[config.mk]
export PLATFORM = asap7
export DESIGN_NAME = muldiv_unit
export DESIGN_NICKNAME = d
export VERILOG_FILES = /design/src/rtl/muldiv_unit.sv
export SDC_FILE = /design/constraint.sdc
export NUM_CORES = 1
export LEC_CHECK = 0
export BUFFER_PORTS_ARGS = -buffer_cell BUFx4_ASAP7_75t_R
export CAP_MARGIN = 5
export CORE_ASPECT_RATIO = 1.2
export CORE_MARGIN = 1
export CORE_UTILIZATION = 55
export CORNER = WC
export CTS_CLUSTER_SIZE = 10
export DETAILED_ROUTE_END_ITERATION = 8
export PLACE_DENSITY = 0.75
export SLEW_MARGIN = 20
export SYNTH_ARGS = -nofsm -noshare
export SYNTH_HDL_FRONTEND = slang
export SYNTH_SLANG_ARGS = --single-unit
export TNS_END_PERCENT = 20
[constraint.sdc]
# times in ps, capacitances in fF
create_clock -name clk -period 1250 [get_ports clk]
set_input_delay 62.5 -clock clk [delete_from_list [all_inputs] [get_ports clk]]
set_output_delay 62.5 -clock clk [all_outputs]
set_load 10 [all_outputs]
[src/rtl/muldiv_unit.sv]
// Iterative RV32M multiply/divide unit: one product or quotient bit per clock,
// sign handling by magnitude arithmetic with a final correction step.
module muldiv_unit #(
    parameter int WIDTH = 32
) (
    input  logic             clk,
    input  logic             rst,
    input  logic             start,
    input  logic [2:0]       op,
    input  logic [WIDTH-1:0] A,
    input  logic [WIDTH-1:0] B,
    output logic             busy,
    output logic             done,
    output logic [WIDTH-1:0] result,
    output logic             zero,
    output logic             negative,
    output logic             div_by_zero
);

    localparam int CW = $clog2(WIDTH + 1);

    typedef enum logic [1:0] {IDLE, CALC, FIX, DONE} state_t;

    state_t           state_q;
    logic [CW-1:0]    cnt_q;
    logic [2:0]       op_q;
    logic [WIDTH-1:0] a_q, b_q;
    logic [WIDTH-1:0] acc_q, mq_q, mcand_q;
    logic             neg_q, rem_neg_q, b_zero_q;
    logic             busy_q, done_q, zero_q, negative_q, dbz_q;
    logic [WIDTH-1:0] result_q;

    logic             is_div, sign_a, sign_b, rem_ge;
    logic [WIDTH-1:0] mag_a, mag_b, diff, acc_d, mq_d, res_d;
    logic [WIDTH:0]   sum, rem_sh;
    logic [2*WIDTH-1:0] prod;

    // NOTE: every signal of this block is written on every path, so no latch is inferred.
    always_comb begin
        is_div = op_q[2];
        sign_a = a_q[WIDTH-1] & (is_div ? ~op_q[0] : (op_q[1] ^ op_q[0]));
        sign_b = b_q[WIDTH-1] & (is_div ? ~op_q[0] : (op_q[1:0] == 2'b01));
        mag_a  = sign_a ? -a_q : a_q;
        mag_b  = sign_b ? -b_q : b_q;

        // Multiply: LSB-first shift-add into {acc, mq}; divide: restoring on {acc, mq}.
        sum    = {1'b0, acc_q} + (mq_q[0] ? {1'b0, mcand_q} : '0);
        rem_sh = {acc_q, mq_q[WIDTH-1]};
        rem_ge = (rem_sh >= {1'b0, mcand_q});
        diff   = rem_sh[WIDTH-1:0] - mcand_q;
        if (is_div) begin
            acc_d = rem_ge ? diff : rem_sh[WIDTH-1:0];
            mq_d  = {mq_q[WIDTH-2:0], rem_ge};
        end else begin
            acc_d = sum[WIDTH:1];
            mq_d  = {sum[0], mq_q[WIDTH-1:1]};
        end

        prod = {acc_q, mq_q};
        if (neg_q) prod = -prod;
        if (!is_div)
            res_d = (op_q[1:0] == 2'b00) ? prod[WIDTH-1:0] : prod[2*WIDTH-1:WIDTH];
        else if (b_zero_q)
            res_d = op_q[1] ? a_q : '1;
        else if (op_q[1])
            res_d = rem_neg_q ? -acc_q : acc_q;
        else
            res_d = neg_q ? -mq_q : mq_q;
    end

    // NOTE: sequential state uses non-blocking assignments only, so all registers see pre-edge values.
    always_ff @(posedge clk) begin
        if (rst) begin
            state_q    <= IDLE;
            cnt_q      <= '0;
            op_q       <= '0;
            a_q        <= '0;
            b_q        <= '0;
            acc_q      <= '0;
            mq_q       <= '0;
            mcand_q    <= '0;
            neg_q      <= 1'b0;
            rem_neg_q  <= 1'b0;
            b_zero_q   <= 1'b0;
            busy_q     <= 1'b0;
            done_q     <= 1'b0;
            result_q   <= '0;
            zero_q     <= 1'b1;
            negative_q <= 1'b0;
            dbz_q      <= 1'b0;
        end else begin
            case (state_q)
                IDLE, DONE: begin
                    done_q <= 1'b0;
                    if (start) begin
                        op_q    <= op;
                        a_q     <= A;
                        b_q     <= B;
                        cnt_q   <= '0;
                        busy_q  <= 1'b1;
                        state_q <= CALC;
                    end else begin
                        state_q <= IDLE;
                    end
                end
                CALC: begin
                    cnt_q <= cnt_q + 1'b1;
                    // The first CALC cycle loads magnitudes; the next WIDTH cycles iterate.
                    if (cnt_q == '0) begin
                        acc_q     <= '0;
                        mcand_q   <= is_div ? mag_b : mag_a;
                        mq_q      <= is_div ? mag_a : mag_b;
                        neg_q     <= sign_a ^ sign_b;
                        rem_neg_q <= sign_a;
                        b_zero_q  <= (b_q == '0);
                    end else begin
                        acc_q <= acc_d;
                        mq_q  <= mq_d;
                    end
                    if (cnt_q == CW'(WIDTH)) state_q <= FIX;
                end
                FIX: begin
                    result_q   <= res_d;
                    zero_q     <= (res_d == '0);
                    negative_q <= res_d[WIDTH-1];
                    dbz_q      <= is_div & b_zero_q;
                    busy_q     <= 1'b0;
                    done_q     <= 1'b1;
                    state_q    <= DONE;
                end
                default: state_q <= IDLE;
            endcase
        end
    end

    assign busy        = busy_q;
    assign done        = done_q;
    assign result      = result_q;
    assign zero        = zero_q;
    assign negative    = negative_q;
    assign div_by_zero = dbz_q;

endmodule

[asap7_excerpts/config.mk]
# Excerpt of asap7/config.mk
# The design's config.mk overrides what is set with ?=.
export DONT_USE_CELLS          = *x1p*_ASAP7* *xp*_ASAP7*
export DONT_USE_CELLS          += SDF* ICG*
export MIN_ROUTING_LAYER       ?= M2
export MIN_CLK_ROUTING_LAYER   ?= M4
export MAX_ROUTING_LAYER       ?= M7
[asap7_excerpts/tech.lef]
# Excerpt of asap7/lef/asap7_tech_1x_201209.lef
LAYER M1
  TYPE ROUTING ;
  DIRECTION VERTICAL ;
  PITCH 0.036 ;
  WIDTH 0.018 ;
END M1
LAYER M2
  TYPE ROUTING ;
  DIRECTION HORIZONTAL ;
  WIDTH 0.018 ;
  PITCH 0.045 0.036 ;
END M2
LAYER M3
  TYPE ROUTING ;
  DIRECTION VERTICAL ;
  PITCH 0.036 ;
  WIDTH 0.018 ;
END M3
LAYER M4
  TYPE ROUTING ;
  DIRECTION HORIZONTAL ;
  PITCH 0.048 ;
  WIDTH 0.024 ;
END M4
LAYER M5
  TYPE ROUTING ;
  DIRECTION VERTICAL ;
  PITCH 0.048 ;
  WIDTH 0.024 ;
END M5
LAYER M6
  TYPE ROUTING ;
  DIRECTION HORIZONTAL ;
  PITCH 0.064 ;
  WIDTH 0.032 ;
END M6
LAYER M7
  TYPE ROUTING ;
  DIRECTION VERTICAL ;
  PITCH 0.064 ;
  WIDTH 0.032 ;
  TYPE ROUTING ;
  DIRECTION VERTICAL ;
END M7
# Excerpt of asap7/lef/asap7sc7p5t_28_R_1x_220121a.lef
SITE asap7sc7p5t
  CLASS CORE ;
  SIZE 0.054 BY 0.270 ;
END asap7sc7p5t
[asap7_excerpts/setRC.tcl]
# Excerpt of asap7/setRC.tcl
# kohm/um and fF/um, for estimates until the routed wires are extracted.
set_layer_rc -layer M2 -resistance 4.62311E-02 -capacitance 1.84542E-01
set_layer_rc -layer M3 -resistance 3.63251E-02 -capacitance 1.53955E-01
set_layer_rc -layer M4 -resistance 2.03083E-02 -capacitance 1.89434E-01
set_layer_rc -layer M5 -resistance 1.93005E-02 -capacitance 1.71593E-01
set_layer_rc -layer M6 -resistance 1.18619E-02 -capacitance 1.76146E-01
set_layer_rc -layer M7 -resistance 1.25311E-02 -capacitance 1.47030E-01
set_wire_rc -signal -resistance 3.23151E-02 -capacitance 1.73323E-01
set_wire_rc -clock -resistance 5.13971E-02 -capacitance 1.44549E-01
[asap7_excerpts/cells.lib]
/* Excerpt of the cell library that the flow read, with its values unchanged. Cells: for some kinds
   of gate, the type with the most instances after synthesis of run 1. Some cells of the worst setup
   path after synthesis of run 1 are included. Delay tables are given for some arcs of that path,
   cut to the rows and columns near its slews and loads. Of an arc's conditions, only those that set
   its delay on the path are kept. The other tables are samples, cut to their first index points.
   All files have the units and conditions of the first. Everything else is left out. */
/* asap7/lib/NLDM/asap7sc7p5t_AO_RVT_SS_nldm_211120.lib.gz */
library (asap7sc7p5t_AO_RVT_SS_nldm_211120) {
  delay_model : table_lookup;
  capacitive_load_unit (1,ff);
  leakage_power_unit : "1pW";
  time_unit : "1ps";
  voltage_unit : "1V";
  input_threshold_pct_fall : 50;
  input_threshold_pct_rise : 50;
  nom_temperature : 100;
  nom_voltage : 0.63;
  output_threshold_pct_fall : 50;
  output_threshold_pct_rise : 50;
  slew_lower_threshold_pct_fall : 10;
  slew_lower_threshold_pct_rise : 10;
  slew_upper_threshold_pct_fall : 90;
  slew_upper_threshold_pct_rise : 90;
  operating_conditions (PVT_0P63V_100C) {
    process : 1;
    temperature : 100;
    voltage : 0.63;
  }
  lu_table_template (delay_template_7x7_x1) {
    variable_1 : input_net_transition;
    variable_2 : total_output_net_capacitance;
  }
  power_lut_template (power_template_7x7_x1) {
    variable_1 : input_transition_time;
    variable_2 : total_output_net_capacitance;
  }
  cell (AO21x1_ASAP7_75t_R) {
    area : 0.08748;
    leakage_power () {
      value : 1595.57;
    }
    pin (Y) {
      direction : output;
      function : "(A1 * A2) + (B)";
      max_capacitance : 46.08;
      internal_power () {
        related_pin : "B";
        when : "(!A1 * !A2)";
        rise_power (power_template_7x7_x1) {
          index_1 ("5, 10, 20");
          index_2 ("0.72, 1.44");
          values ( \
            "0.0825674, 0.085276", \
            "0.0801757, 0.0829891", \
            "0.0757783, 0.0782676" \
          );
        }
      }
    }
    pin (A1) {
      direction : input;
      capacitance : 0.514506;
      rise_capacitance : 0.514506;
      fall_capacitance : 0.50706;
    }
    pin (A2) {
      direction : input;
      capacitance : 0.528252;
      rise_capacitance : 0.528014;
      fall_capacitance : 0.528252;
    }
    pin (B) {
      direction : input;
      capacitance : 0.529141;
      rise_capacitance : 0.525341;
      fall_capacitance : 0.529141;
    }
  }
  cell (AO221x1_ASAP7_75t_R) {
    area : 0.1458;
    pin (Y) {
      direction : output;
      function : "(A1 * A2) + (B1 * B2) + (C)";
      max_capacitance : 46.08;
      timing () {
        related_pin : "A1";
        timing_sense : positive_unate;
        timing_type : combinational;
        when : "(A2 * !B1 * !B2 * !C)";
        cell_rise (delay_template_7x7_x1) {
          index_1 ("20, 40, 80");
          index_2 ("1.44, 2.88");
          values ( \
            "48.0858, 58.333", \
            "55.0768, 65.3062", \
            "67.0963, 77.4209" \
          );
        }
      }
    }
    pin (A1) {
      direction : input;
      capacitance : 0.437155;
      rise_capacitance : 0.434319;
      fall_capacitance : 0.437155;
    }
    pin (A2) {
      direction : input;
      capacitance : 0.404668;
      rise_capacitance : 0.403759;
      fall_capacitance : 0.404668;
    }
    pin (B1) {
      direction : input;
      capacitance : 0.483656;
      rise_capacitance : 0.483545;
      fall_capacitance : 0.483656;
    }
    pin (B2) {
      direction : input;
      capacitance : 0.451061;
      rise_capacitance : 0.451061;
      fall_capacitance : 0.44697;
    }
    pin (C) {
      direction : input;
      capacitance : 0.447895;
      rise_capacitance : 0.443705;
      fall_capacitance : 0.447895;
    }
  }
}
/* asap7/lib/NLDM/asap7sc7p5t_INVBUF_RVT_SS_nldm_220122.lib.gz */
library (asap7sc7p5t_INVBUF_RVT_SS_nldm_211120) {
  lu_table_template (delay_template_7x7_x1) {
    variable_1 : input_net_transition;
    variable_2 : total_output_net_capacitance;
  }
  cell (BUFx2_ASAP7_75t_R) {
    area : 0.0729;
    leakage_power () {
      value : 1885.9;
    }
    pin (Y) {
      direction : output;
      function : "A";
      max_capacitance : 92.16;
    }
    pin (A) {
      direction : input;
      capacitance : 0.5065;
      rise_capacitance : 0.5065;
      fall_capacitance : 0.506375;
    }
  }
  cell (BUFx3_ASAP7_75t_R) {
    area : 0.08748;
    pin (Y) {
      direction : output;
      function : "A";
      max_capacitance : 92.16;
      timing () {
        related_pin : "A";
        timing_sense : positive_unate;
        timing_type : combinational;
        cell_fall (delay_template_7x7_x1) {
          index_1 ("20, 40, 80");
          index_2 ("5.76, 11.52, 23.04");
          values ( \
            "39.1304, 49.1311, 68.0859", \
            "46.0787, 56.0753, 74.8951", \
            "57.2445, 67.4644, 86.3942" \
          );
        }
      }
    }
    pin (A) {
      direction : input;
      capacitance : 0.587707;
      rise_capacitance : 0.587656;
      fall_capacitance : 0.587707;
    }
  }
}
/* asap7/lib/NLDM/asap7sc7p5t_OA_RVT_SS_nldm_211120.lib.gz */
library (asap7sc7p5t_OA_RVT_SS_nldm_211120) {
  lu_table_template (delay_template_7x7_x1) {
    variable_1 : input_net_transition;
    variable_2 : total_output_net_capacitance;
  }
  cell (OA21x2_ASAP7_75t_R) {
    area : 0.10206;
    pin (Y) {
      direction : output;
      function : "(A1 * B) + (A2 * B)";
      max_capacitance : 92.16;
      timing () {
        related_pin : "B";
        timing_sense : positive_unate;
        timing_type : combinational;
        when : "(A1 * !A2)";
        cell_fall (delay_template_7x7_x1) {
          index_1 ("10, 20, 40");
          index_2 ("1.44, 2.88");
          values ( \
            "26.643, 31.1295", \
            "30.3804, 34.8714", \
            "37.3183, 41.8519" \
          );
        }
      }
    }
    pin (A1) {
      direction : input;
      capacitance : 0.513005;
      rise_capacitance : 0.508331;
      fall_capacitance : 0.513005;
    }
    pin (A2) {
      direction : input;
      capacitance : 0.542924;
      rise_capacitance : 0.542924;
      fall_capacitance : 0.542145;
    }
    pin (B) {
      direction : input;
      capacitance : 0.531608;
      rise_capacitance : 0.531608;
      fall_capacitance : 0.525547;
    }
  }
}
/* asap7/lib/NLDM/asap7sc7p5t_SEQ_RVT_SS_nldm_220123.lib */
library (asap7sc7p5t_SEQ_RVT_SS_nldm_220123) {
  lu_table_template (delay_template_7x7) {
    variable_1 : input_net_transition;
    variable_2 : total_output_net_capacitance;
  }
  power_lut_template (passive_power_template_7x1) {
    variable_1 : input_transition_time;
  }
  cell (DFFHQNx1_ASAP7_75t_R) {
    area : 0.2916;
    leakage_power () {
      value : 3148.24;
    }
    pin (QN) {
      direction : output;
      function : "IQN";
      max_capacitance : 46.08;
      timing () {
        related_pin : "CLK";
        timing_sense : non_unate;
        timing_type : rising_edge;
        cell_fall (delay_template_7x7) {
          index_1 ("5, 10");
          index_2 ("0.72, 1.44, 2.88");
          values ( \
            "68.9433, 77.2515, 90.3294", \
            "70.7562, 79.0601, 92.1511" \
          );
        }
      }
    }
    pin (CLK) {
      direction : input;
      capacitance : 0.446638;
      rise_capacitance : 0.446567;
      fall_capacitance : 0.446638;
      internal_power () {
        when : "(!D * !QN)";
        fall_power (passive_power_template_7x1) {
          index_1 ("5, 10, 20");
          values ( \
            "0.451302, 0.449199, 0.445102" \
          );
        }
      }
    }
    pin (D) {
      direction : input;
      capacitance : 0.524726;
      rise_capacitance : 0.524726;
      fall_capacitance : 0.518657;
    }
    ff (IQN,IQNN) {
      clocked_on : "CLK";
      next_state : "!D";
    }
  }
}
/* asap7/lib/NLDM/asap7sc7p5t_SIMPLE_RVT_SS_nldm_211120.lib.gz */
library (asap7sc7p5t_SIMPLE_RVT_SS_nldm_211120) {
  lu_table_template (delay_template_7x7_x1) {
    variable_1 : input_net_transition;
    variable_2 : total_output_net_capacitance;
  }
  cell (FAx1_ASAP7_75t_R) {
    area : 0.20412;
    pin (CON) {
      direction : output;
      function : "(!A * !B) + (!A * !CI) + (!B * !CI)";
      max_capacitance : 46.08;
      timing () {
        related_pin : "B";
        timing_sense : negative_unate;
        timing_type : combinational;
        when : "(!A * CI)";
        cell_rise (delay_template_7x7_x1) {
          index_1 ("10, 20, 40, 80");
          index_2 ("0.72, 1.44, 2.88");
          values ( \
            "32.6253, 42.1087, 60.6915", \
            "35.271, 44.8425, 63.7825", \
            "41.2688, 50.8346, 69.5097", \
            "52.4796, 63.4268, 82.0602" \
          );
        }
      }
    }
    pin (SN) {
      direction : output;
      function : "(A * B * !CI) + (A * !B * CI) + (!A * B * CI) + (!A * !B * !CI)";
      max_capacitance : 46.08;
    }
    pin (A) {
      direction : input;
      capacitance : 1.68142;
      rise_capacitance : 1.68142;
      fall_capacitance : 1.67812;
    }
    pin (B) {
      direction : input;
      capacitance : 1.83977;
      rise_capacitance : 1.83875;
      fall_capacitance : 1.83977;
    }
    pin (CI) {
      direction : input;
      capacitance : 1.3961;
      rise_capacitance : 1.3915;
      fall_capacitance : 1.3961;
    }
  }
  cell (NAND2x1_ASAP7_75t_R) {
    area : 0.08748;
    leakage_power () {
      value : 1019.9;
    }
    pin (Y) {
      direction : output;
      function : "(!A) + (!B)";
      max_capacitance : 46.08;
    }
    pin (A) {
      direction : input;
      capacitance : 0.924899;
      rise_capacitance : 0.924899;
      fall_capacitance : 0.89242;
    }
    pin (B) {
      direction : input;
      capacitance : 0.924444;
      rise_capacitance : 0.924352;
      fall_capacitance : 0.924444;
    }
  }
  cell (OR5x1_ASAP7_75t_R) {
    area : 0.11664;
    pin (Y) {
      direction : output;
      function : "(A) + (B) + (C) + (D) + (E)";
      max_capacitance : 46.08;
      timing () {
        related_pin : "C";
        timing_sense : positive_unate;
        timing_type : combinational;
        cell_fall (delay_template_7x7_x1) {
          index_1 ("20, 40");
          index_2 ("0.72, 1.44");
          values ( \
            "70.1291, 77.1945", \
            "73.5133, 80.5999" \
          );
        }
      }
    }
    pin (A) {
      direction : input;
      capacitance : 0.483058;
      rise_capacitance : 0.483058;
      fall_capacitance : 0.480976;
    }
    pin (B) {
      direction : input;
      capacitance : 0.434739;
      rise_capacitance : 0.428503;
      fall_capacitance : 0.434739;
    }
    pin (C) {
      direction : input;
      capacitance : 0.433194;
      rise_capacitance : 0.425076;
      fall_capacitance : 0.433194;
    }
    pin (D) {
      direction : input;
      capacitance : 0.434474;
      rise_capacitance : 0.424912;
      fall_capacitance : 0.434474;
    }
    pin (E) {
      direction : input;
      capacitance : 0.47167;
      rise_capacitance : 0.461119;
      fall_capacitance : 0.47167;
    }
  }
}
The excerpt's cells in the synthesized netlist of run 1:

Cells by type
* BUFx2: count 348, area 25.369 sq um
* AO21x1: count 339, area 29.656 sq um
* NAND2x1: count 221, area 19.333 sq um
* DFFHQNx1: count 210, area 61.236 sq um
* OA21x2: count 117, area 11.941 sq um
* AO221x1: count 33, area 4.811 sq um
* BUFx3: count 14, area 1.225 sq um
* OR5x1: count 5, area 0.583 sq um
* FAx1: count 2, area 0.408 sq um
* other types (34): count 1513, area 166.766 sq um
* all cells: count 2802, area 321.329 sq um

Cell delays on the worst setup path before layout of run 1:

Ideal clock, no wire load.

* kind: register -> register
* launch clock arrival: 0.0 ps

Arc by arc
* DFFHQNx1: timing arc CLK -> QN, edge in and out rise -> fall, input slew 0.0 ps, fanout 5, output load 2.63 fF, arc delay 86.2 ps, output arrival 86.2 ps
* BUFx3: timing arc A -> Y, edge in and out fall -> fall, input slew 52.4 ps, fanout 10, output load 7.53 fF, arc delay 52.6 ps, output arrival 138.9 ps
* BUFx3: timing arc A -> Y, edge in and out fall -> fall, input slew 32.9 ps, fanout 10, output load 8.43 fF, arc delay 48.2 ps, output arrival 187.1 ps
* BUFx3: timing arc A -> Y, edge in and out fall -> fall, input slew 35.1 ps, fanout 10, output load 7.82 fF, arc delay 48.0 ps, output arrival 235.1 ps
* BUFx2: timing arc A -> Y, edge in and out fall -> fall, input slew 33.2 ps, fanout 10, output load 6.83 fF, arc delay 52.8 ps, output arrival 287.9 ps
* BUFx2: timing arc A -> Y, edge in and out fall -> fall, input slew 40.8 ps, fanout 10, output load 7.80 fF, arc delay 57.8 ps, output arrival 345.7 ps
* BUFx2: timing arc A -> Y, edge in and out fall -> fall, input slew 45.5 ps, fanout 10, output load 6.96 fF, arc delay 57.1 ps, output arrival 402.9 ps
* OR3x1: timing arc A -> Y, edge in and out fall -> fall, input slew 41.7 ps, fanout 2, output load 2.35 fF, arc delay 60.4 ps, output arrival 463.2 ps
* FAx1: timing arc B -> CON, edge in and out fall -> rise, input slew 35.6 ps, fanout 3, output load 2.38 fF, arc delay 61.7 ps, output arrival 524.9 ps
* AO31x2: timing arc A2 -> Y, edge in and out rise -> rise, input slew 103.3 ps, fanout 1, output load 0.42 fF, arc delay 45.5 ps, output arrival 570.5 ps
* AO32x1: timing arc B1 -> Y, edge in and out rise -> rise, input slew 13.9 ps, fanout 3, output load 1.90 fF, arc delay 45.3 ps, output arrival 615.8 ps
* AO21x1: timing arc A1 -> Y, edge in and out rise -> rise, input slew 38.5 ps, fanout 3, output load 1.24 fF, arc delay 36.0 ps, output arrival 651.8 ps
* AO221x1: timing arc A1 -> Y, edge in and out rise -> rise, input slew 24.8 ps, fanout 2, output load 1.94 fF, arc delay 53.3 ps, output arrival 705.1 ps
* AO31x2: timing arc A1 -> Y, edge in and out rise -> rise, input slew 37.7 ps, fanout 2, output load 1.35 fF, arc delay 39.1 ps, output arrival 744.2 ps
* AO221x1: timing arc B2 -> Y, edge in and out rise -> rise, input slew 19.9 ps, fanout 5, output load 3.63 fF, arc delay 58.1 ps, output arrival 802.2 ps
* AOI211x1: timing arc A2 -> Y, edge in and out rise -> fall, input slew 60.4 ps, fanout 1, output load 0.43 fF, arc delay 34.9 ps, output arrival 837.1 ps
* OR5x1: timing arc C -> Y, edge in and out fall -> fall, input slew 35.8 ps, fanout 1, output load 0.53 fF, arc delay 70.9 ps, output arrival 908.0 ps
* OA21x2: timing arc B -> Y, edge in and out fall -> fall, input slew 24.0 ps, fanout 1, output load 0.37 fF, arc delay 28.4 ps, output arrival 936.4 ps
* AO32x1: timing arc B2 -> Y, edge in and out fall -> fall, input slew 12.8 ps, fanout 1, output load 0.51 fF, arc delay 43.6 ps, output arrival 980.1 ps
* BUFx2: timing arc A -> Y, edge in and out fall -> fall, input slew 16.6 ps, fanout 1, output load 0.52 fF, arc delay 28.8 ps, output arrival 1008.8 ps

* arrival: 1008.8 ps
* required time: 1241.5 ps
* slack: 232.7 ps

==> metrics.txt, run 1 <==
postcts setup bufs 0; Layout area overhead 2.38%; CTS Buf Count 24; Core Rows 97; # setup viols final 0; critical path endpoint category flip-flop; Initial Utilization 0.557; Mean Syn Cell Area 0.115 um^2; WL/cell 3.15 um; Max Freq 1040 MHz; IO buf count 106; core area 577 um^2; critical-path maximum fanout 35; Top FF cell, synth DFFHQNx1; M3 WL post-DR 4590 um; critical path class flip-flop to flip-flop; post-synthesis simple-gate area fraction 0.266; max cap viols 0; boundary pin count 107; skew final 16.6 ps; post-synth top area share 0.191; DRC 0; outcome completed; Seq/Total Area, Yosys 0.191; antenna-violating nets left 0; GR Util All Layers 0.154; initial DRC count 788; Max Used Layer M6; Least-Margin Pin Slew 243 ps; via count 26300; Die ar. 685 um^2; Slew HR 0.240; final WL 9110 um; largest family of logic cells by synthesized area compound AO/OA/AOI/OAI gates; dpl hpwl 6920 um; Root Driver BUFx8; Final Cycle Share 0.767; cell count after synthesis 2802; Fin. Hold Viols 0; htree depth 1; crit path DAT 1067 ps; Mapped Nets 2874; Yosys cell types 43; clock sinks 210; clock buffer depth 3; Sum Neg Setup Slack 0 ps; Nets 2748; Crit path required time 1357 ps; WL M2 2810 um; ranking of synthesized cells by area DFFHQNx1, XNOR2x2, AO21x1; Skew-Pair Late Insertion Delay 137 ps; DRT Pass-1 Iters 5; RePlAce Congestion 0.739; global-route wire length before repair 13200 um; cts hold-fix bufs 68; total power 602 uW; Setup WS post-layout 291 ps; CTS resizes 0; area share of fa/ha/maj cells after synthesis 0.0119; Post-Synthesis Cell Area 321 um^2; compound-cell area share of the yosys netlist 0.302; grt ovf 0; asr flop ratio synth 0; fin. max-slew vios 0; Post-Place Setup Slack 310 ps; HP Class primary input to flip-flop; min Tclk post-route 959 ps; Synth area leader DFFHQNx1; vias per inst 9.10; chip width 24.1 um; CP startpoint kind flip-flop; Synth Register Bits 210; Cell Pwr Density 1830 mW/mm^2; maximum vdd drop 1.17 mV; Pleak 4.65 uW; Final Util 0.570; # diodes 0; proportion of layout cells with a drive suffix above 1 0.415; M4 wire len 1310 um; xor and xnor area share after synthesis 0.127; Yosys warning total 1; largest net degree at the start of global routing 94; RSZ-0062 raised after global routing no; vias in the first global route 22900; Die Ht 28.5 um; CTS tree done; Clock Pin Slew Worst Setup and Hold Paths 17 ps
-- synthesized netlist by cell type (5+ instances only) --
library cell and instances:
DFFHQNx1 210, AO31x2 9, AO32x1 43, OA21x2 117
NAND3x1 14, XNOR2x2 193, BUFx2 348, AO21x1 339
OAI21x1 63, OR2x2 45, OAI22x1 11, BUFx3 14
NOR2x1 91, AND4x1 70, NAND2x1 221, AO22x1 16
NOR3x1 5, AND5x1 29, AOI211x1 32, INVx1 130
MAJx2 26, AND2x2 203, AO221x1 33, OR5x1 5
AOI21x1 28, OR4x1 18, OA211x2 179, OR3x1 109
XOR2x2 62, AND3x1 112
-- final cells by class --
cell class | instances | area, um^2
multi-input combinational | 2096 | 227
timing repair buffer | 214 | 19.9
fill | 3055 | 248
tap | 194 | 5.66
inverter | 130 | 5.79
clock buffer | 44 | 8.97
sequential | 210 | 61.4
-- where the power goes --
part / total (uW) / internal (uW) / switching (uW)
Sequential: 194 / 170 / 23.4
Combinational: 228 / 116 / 108
Clock: 180 / 112 / 67.8
Total: 602 / 398 / 199
-- flip-flops by register name, indices dropped and copies added, names as in the netlist, 2 cells and up --
signal and cells:
a_q 32, acc_q 32, b_q 32, mcand_q 32
mq_q 32, result 31, cnt_q 6, op_q 3
state_q 2
-- cell usage in the layout, fill, tap and decap left out, types with 16 or more instances in the layout --
master,synthesis,layout
AND2x2,203,203
AND3x1,112,112
AND4x1,70,70
AND5x1,29,29
AO21x1,339,338
AO221x1,33,33
AO22x1,16,16
AO32x1,43,43
AOI211x1,32,32
AOI21x1,28,28
BUFx16f,0,23
BUFx2,348,115
BUFx4,0,106
DFFHQNx1,210,205
INVx1,130,127
MAJx2,26,26
NAND2x1,221,221
NOR2x1,91,91
OA211x2,179,179
OA21x2,117,117
OAI21x1,63,63
OR2x2,45,45
OR3x1,109,109
OR4x1,18,18
XNOR2x2,193,193
XOR2x2,62,62
-- stage by stage --
stage / instance area [um^2] / hold WS [ps] / instances
floorplan: 321 / 82.7 / 2802
finish: 329 / 14.0 / 2888
detailed placement: 314 / 89.2 / 2772
global route: 329 / 8.92 / 2888
global placement: 314 / 86.6 / 2772
CTS: 328 / 7.51 / 2884
-- cell families (layout without fill, tap and decap cells) --
family                   after synthesis  in the layout
AND/OR/NAND/NOR                      929            929
AO/OA/AOI/OAI                        884            884
buffers and inverters                496            388
XOR/XNOR                             255            255
flip-flops                           210            210
adder cells (fa/ha/maj)               28             28
-- critical path, cell delays in order (launching register included) --
cell      delay [ps]
DFFHQNx3         177
AND5x1           144
AND5x2            95
AND5x1            79
AO21x1            37
XNOR2x2           54
AO221x1           51
OR4x1             58
OR5x1             74
OR5x1             73
OR5x1             64
NAND2x1           20
-- final timing paths --
kind / startpoint / end / slack, ps / cells past startpoint
worst max-delay path: mq_q[0] / zero / 291 / 11
worst max register to register: mq_q[0] / zero / 291 / 11
worst min-delay path: A[31] / a_q[31] / 14 / 3
worst min register to register: result[8] / result[8] / 90 / 1
-- metal layers --
| metal | track usage | vias up |
|---|---|---|
| M1 | - | 9534 |
| M2 | 0.320 | 14200 |
| M3 | 0.332 | 2223 |
| M4 | 0.0497 | 286 |
| M5 | 0.0412 | 18 |
| M6 | 0.00135 | 0 |
| M7 | 0 | - |
Power figures use the tool's default switching activity.
==> run 2, diff against run 1 <==
--- a/config.mk
+++ b/config.mk
@@ -5,6 +5,7 @@
 export SDC_FILE = /design/constraint.sdc
 export NUM_CORES = 1
 export LEC_CHECK = 0
+export ABC_AREA = 1
 export BUFFER_PORTS_ARGS = -buffer_cell BUFx4_ASAP7_75t_R
 export CAP_MARGIN = 5
 export CORE_ASPECT_RATIO = 1.2
@@ -13,7 +14,7 @@
 export CORNER = WC
 export CTS_CLUSTER_SIZE = 10
 export DETAILED_ROUTE_END_ITERATION = 8
-export PLACE_DENSITY = 0.75
+export PLACE_DENSITY = 0.74
 export SLEW_MARGIN = 20
 export SYNTH_ARGS = -nofsm -noshare
 export SYNTH_HDL_FRONTEND = slang
==> constraint.sdc (replaced) <==
# times in ps, capacitances in fF
create_clock -name clk -period 907 [get_ports clk]
set_input_delay 45.35 -clock clk [delete_from_list [all_inputs] [get_ports clk]]
set_output_delay 45.35 -clock clk [all_outputs]
set_load 10 [all_outputs]
==> metrics.txt, run 2 <==
M3 WL post-DR 4970 um (+8.1%); fin. max-slew vios 0 (unchanged); Fin. Hold Viols 0 (unchanged); min Tclk post-route 759 ps (-200 ps); Yosys warning total 1 (unchanged); Worst Reg2Reg Path Length in Cells 14 (+3); Pleak 4.98 uW (+7.1%); IO buf count 106 (unchanged); total power 1120 uW (+86%); boundary pin count 107 (unchanged); initial DRC count 564 (-28%); CTS resizes 0 (unchanged); worst setup path end acc_q[31]; outcome completed; WL/cell 2.85 um (-9.5%); chip width 25.0 um (+3.9%); most common cell after layout, fill and taps aside INVx1; Skew-Pair Late Insertion Delay 134 ps (-3 ps); CP startpoint kind flip-flop; R2R Path End acc_q[31]; antenna-violating nets left 0 (unchanged); vias in the first global route 25200 (+10%); clock sinks 210 (unchanged); maximum vdd drop 1.68 mV (+44%); Seq/Total Area, Yosys 0.175 (-0.0151); CTS Buf Count 24 (unchanged); cell count after synthesis 3235 (+15%); RePlAce Congestion 0.718 (-2.7%); Post-Synthesis Cell Area 349 um^2 (+8.6%); post-synth top area share 0.175 (-0.0151); largest net degree at the start of global routing 71 (-24%); Mapped Nets 3307 (+15%); Slew HR 0.163 (-0.0766); max cap viols 0 (unchanged); most frequent cell after synthesis INVx1; Synth Register Bits 210 (unchanged); critical path class flip-flop to flip-flop; Post-synth top cells INVx1, NAND2x1, NOR2x1, AO21x1, AOI21x1; GRT busiest layer M3; Crit path required time 1010 ps (-348 ps); Nets 3278 (+19%); Root Driver BUFx8; Clock Pin Slew Worst Setup and Hold Paths 18 ps (about the same); CTS tree done; Setup WS post-layout 148 ps (-143 ps); critical path endpoint category flip-flop; ranking of synthesized cells by area DFFHQNx1, AOI21x1, NAND2x1; final std cells w/o fill 3424 (+19%); global-route wire length before repair 14300 um (+8.0%); dpl hpwl 7900 um (+14%); M4 Usage GRT 0.0435 (-0.00619); DRC 0 (unchanged); htree depth 1 (unchanged); Final Cell Area 363 um^2 (+10%); RSZ-0062 raised after global routing no; clock buffer depth 3 (unchanged); placed cell area 347 um^2 (+11%); M3 usage 0.339 (+0.00618); crit path DAT 861 ps (-205 ps); Mean Syn Cell Area 0.108 um^2 (-5.9%); Top FF cell, synth DFFHQNx1; r2r startpoint acc_q[1]; most frequent cells in the layout INVx1, NAND2x1, NOR2x1, AO21x1, AOI21x1; vias per inst 8.24 (-9.4%); grt ovf 0 (unchanged); M2 global-route usage 0.327 (+0.00648); Die ar. 740 um^2 (+8.0%); Final Cycle Share 0.837 (+0.0694); DRT Pass-1 Iters 7 (+2); core area 626 um^2 (+8.5%); Yosys cell types 48 (+12%); Post-Place Setup Slack 173 ps (-137 ps); Cell Pwr Density 3090 mW/mm^2 (+69%); M4 wire len 1200 um (-8.0%); GR Util All Layers 0.156 (+0.00189); Synth area leader DFFHQNx1; final WL 9770 um (+7.3%); Die Ht 29.6 um (+3.9%); # diodes 0 (unchanged); Placed Cells incl. Taps 3307 (+19%); Initial Utilization 0.558 (+0.000816); Max Freq 1320 MHz (+26%); proportion of layout cells with a drive suffix above 1 0.287 (-0.128); HP Class primary input to flip-flop; Layout area overhead 3.87%; reg2reg setup slack 148 ps (-143 ps); via count 28200 (+7.4%); Sum Neg Setup Slack 0 ps (unchanged); postcts setup bufs 0 (unchanged); cts hold-fix bufs 68 (unchanged); crit path from acc_q[1]; Core Rows 101 (+4.1%); # setup viols final 0 (unchanged); skew final 15.8 ps (-0.824 ps); WL M2 3160 um (+12%); Least-Margin Pin Slew 268 ps (+24.5 ps); asr flop ratio synth 0 (unchanged); critical-path maximum fanout 25 (-29%)
-- run 2: power by group --
| group | leakage, uW | internal, uW | switching (uW) |
|---|---|---|---|
| combinational | 4.23 | 235 | 355 |
| sequential | 0.562 | 251 | 30.6 |
| clock | 0.182 | 153 | 90.1 |
-- run 2: per-layer routing --
layer	vias up	share of wire
M4	253	0.12
M2	15300	0.32
M3	2135	0.51
M7	-	0.00010
M5	2	0.045
M6	2	0
M1	10600	-
-- run 2: through the flow --
step	hold slack (ps)	utilization
6_report	5.33	0.579
4_1_cts	1.73	0.577
3_3_place_gp	98.8	0.555
3_5_place_dp	99.0	0.555
2_1_floorplan	95.2	-
5_1_grt	0.131	0.579
-- run 2: layout make-up --
| type | instances | area (um^2) |
|---|---|---|
| fillers | 3338 | 263 |
| multi-input cells | 2379 | 249 |
| flip-flops and latches | 210 | 61.3 |
| repair buffers | 220 | 20.4 |
| inverters | 371 | 16.9 |
| clock buffers | 42 | 8.82 |
| well taps | 202 | 5.89 |
-- run 2: cell families (layout without fill, tap and decap cells) --
kind of cell,after synthesis,after routing,synth area share
and+or+nand+nor,1119,1119,0.297
adders and majority gates,17,17,0.00681
AOI/OAI and AO/OA,1081,1081,0.336
DFF,210,210,0.175
xor gates and xnor gates,162,162,0.0748
buffers and inverters,646,633,0.111
-- run 2: worst min path at each step --
| stage | end | cells past startpoint | start |
|---|---|---|---|
| after global placement | result[0] | 2 | result[0] |
| after detailed placement | result[0] | 2 | result[0] |
| after global routing | b_q[1] | 3 | B[1] |
| after CTS | b_q[1] | 3 | B[1] |
| after floorplan | result[0] | 2 | result[0] |
| final | b_q[1] | 3 | B[1] |
-- run 2: worst max-delay path: stages (launching register included) --
cell      delay, ps
DFFHQNx1        143
INVx2            48
NAND2x1          50
OAI21x1          36
AO21x1           52
AO21x2           52
AND2x4           34
OAI21x1          25
NAND2x2          58
BUFx5            92
NAND2x1          35
NOR2x1           23
OAI21x1          21
NAND2x1          18
AOI21x1          21
==> run 3, diff against run 2 <==
==> constraint.sdc (replaced) <==
# times in ps, capacitances in fF
create_clock -name clk -period 707 [get_ports clk]
set_input_delay 35.35 -clock clk [delete_from_list [all_inputs] [get_ports clk]]
set_output_delay 35.35 -clock clk [all_outputs]
set_load 10 [all_outputs]
==> metrics.txt, run 3 (same netlist as run 2, synthesis figures left out) <==
Final Cell Area 371 um^2 (+2.3%); DRC 0 (unchanged); placed cell area 354 um^2 (+1.9%); RePlAce Congestion 0.694 (-3.3%); largest net degree at the start of global routing 71 (unchanged); core area 626 um^2 (unchanged); vias in the first global route 25900 (+2.9%); # setup viols final 0 (unchanged); DRT Pass-1 Iters 5 (-2); Layout area overhead 6.26%; storage element area 61.3 um^2 (unchanged); most common cell after layout, fill and taps aside INVx1; min Tclk post-route 682 ps (-76.5 ps); Setup WS post-layout 24.7 ps (-123 ps); max cap viols 0 (unchanged); HP Class primary input to flip-flop; M4 wire len 1240 um (+3.0%); M3 WL post-DR 5030 um (+1.3%); postcts setup bufs 0 (unchanged); Max Freq 1470 MHz (+11%); grt ovf 0 (unchanged); Multi-input gate area 249 um^2 (unchanged); dpl hpwl 8180 um (+3.5%); WL/cell 2.85 um (-0.20%); GR Util All Layers 0.161 (+0.00549); maximum vdd drop 2.13 mV (+26%); CTS resizes 0 (unchanged); Die ar. 740 um^2 (unchanged); Nets 3389 (+3.4%); Die Ht 29.6 um (unchanged); final WL 10100 um (+3.1%); boundary pin count 107 (unchanged); Final Util 0.593 (+0.0133); proportion of layout cells with a drive suffix above 1 0.311 (+0.0242); most frequent cells in the layout INVx1, NAND2x1, NOR2x1, AO21x1, AOI21x1; Cell Pwr Density 3920 mW/mm^2 (+27%); initial DRC count 671 (+19%); chip width 25.0 um (unchanged); Fillers 3287 (-1.5%); Crit path required time 824 ps (-186 ps); cts hold-fix bufs 106 (+56%); htree depth 1 (unchanged); Least-Margin Pin Slew 267 ps (-1.11 ps); antenna-violating nets left 0 (unchanged); IO buf count 106 (unchanged); Initial Utilization 0.558 (unchanged); CTS Buf Count 24 (unchanged); RSZ-0062 raised after global routing no; Core Rows 101 (unchanged); clock sinks 210 (unchanged); # diodes 0 (unchanged); vias per inst 8.20 (-0.58%); Sum Neg Setup Slack 0 ps (unchanged); Fin. Hold Viols 0 (unchanged); WL M2 3160 um (about the same); Final Cycle Share 0.965 (+0.128); skew final 17.2 ps (+1.42 ps); critical path endpoint category flip-flop; fin. max-slew vios 0 (unchanged); critical path class flip-flop to flip-flop; CTS tree done; clock buffer depth 3 (unchanged); global-route wire length before repair 14800 um (+3.2%); Clock Pin Slew Worst Setup and Hold Paths 19 ps (about the same); crit path DAT 799 ps (-62 ps); Pleak 5.14 uW (+3.3%); Slew HR 0.167 (+0.00347); outcome completed; Skew-Pair Late Insertion Delay 140 ps (+6 ps); Root Driver BUFx8; CP startpoint kind flip-flop; Post-Place Setup Slack 43.5 ps (-129 ps); critical-path maximum fanout 14 (-44%); via count 29000 (+2.7%)
## run 3: changes by cell type in the layout (fill, tap and decap cells not counted)
cell        before  now
BUFx10           2    0
BUFx12f          2    0
BUFx16f         22   21
BUFx2          110  213
BUFx3            6   10
BUFx5            9   12
BUFx6f           3   10
CKINVDCx11       0    1
## run 3: final timing paths
kind                            startpoint   endpoint  slack [ps]  cells past startpoint
worst min register to register   result[1]  result[1]         100                      2
worst max-delay path               mq_q[0]  acc_q[31]          25                     14
worst min-delay path                 B[13]    b_q[13]           4                      4
worst max register to register     mq_q[0]  acc_q[31]          25                     14
## run 3: critical path: stages, from the launching register on
cell	delay, ps
DFFHQNx2	117
INVx3	51
BUFx3	61
AND3x1	62
NOR2x1	43
NAND2x1	46
NOR2x1	43
AND2x2	40
AND3x1	27
INVx1	26
AO21x1	35
AO21x1	39
OAI21x1	24
NAND2x1	21
AOI21x1	19
## run 3: layout make-up
type,count,area share
multi-input combinational,2379,0.672
sequential,210,0.165
timing repair buffer,331,0.0771
inverter,371,0.0455
clock buffer,43,0.0233
tap,202,0.0159
clock inverter,1,0.00102
## run 3: per-layer routing
layer,vias to the layer above,global-route usage,part of all wire
M1,10800,-,-
M2,15600,0.338,0.31
M3,2282,0.341,0.50
M4,369,0.0403,0.12
M5,2,0.0647,0.064
M6,0,0,0
M7,-,0,0
## run 3: through the flow
stage | instances | hold slack, ps | total power [uW]
after global routing | 3537 | 0.241 | 1490
after global placement | 3386 | 98.4 | 1120
after detailed placement | 3386 | 99.4 | 1120
after CTS | 3536 | 0.130 | 1440
final | 3537 | 3.57 | 1450
after floorplan | 3235 | 87.5 | 1020
## run 3: where the power goes
group          total [uW]  switching (uW)  internal [uW]
Clock                 314             121            193
Sequential            355            33.4            321
Combinational         784             466            313
Total                1450             621            828
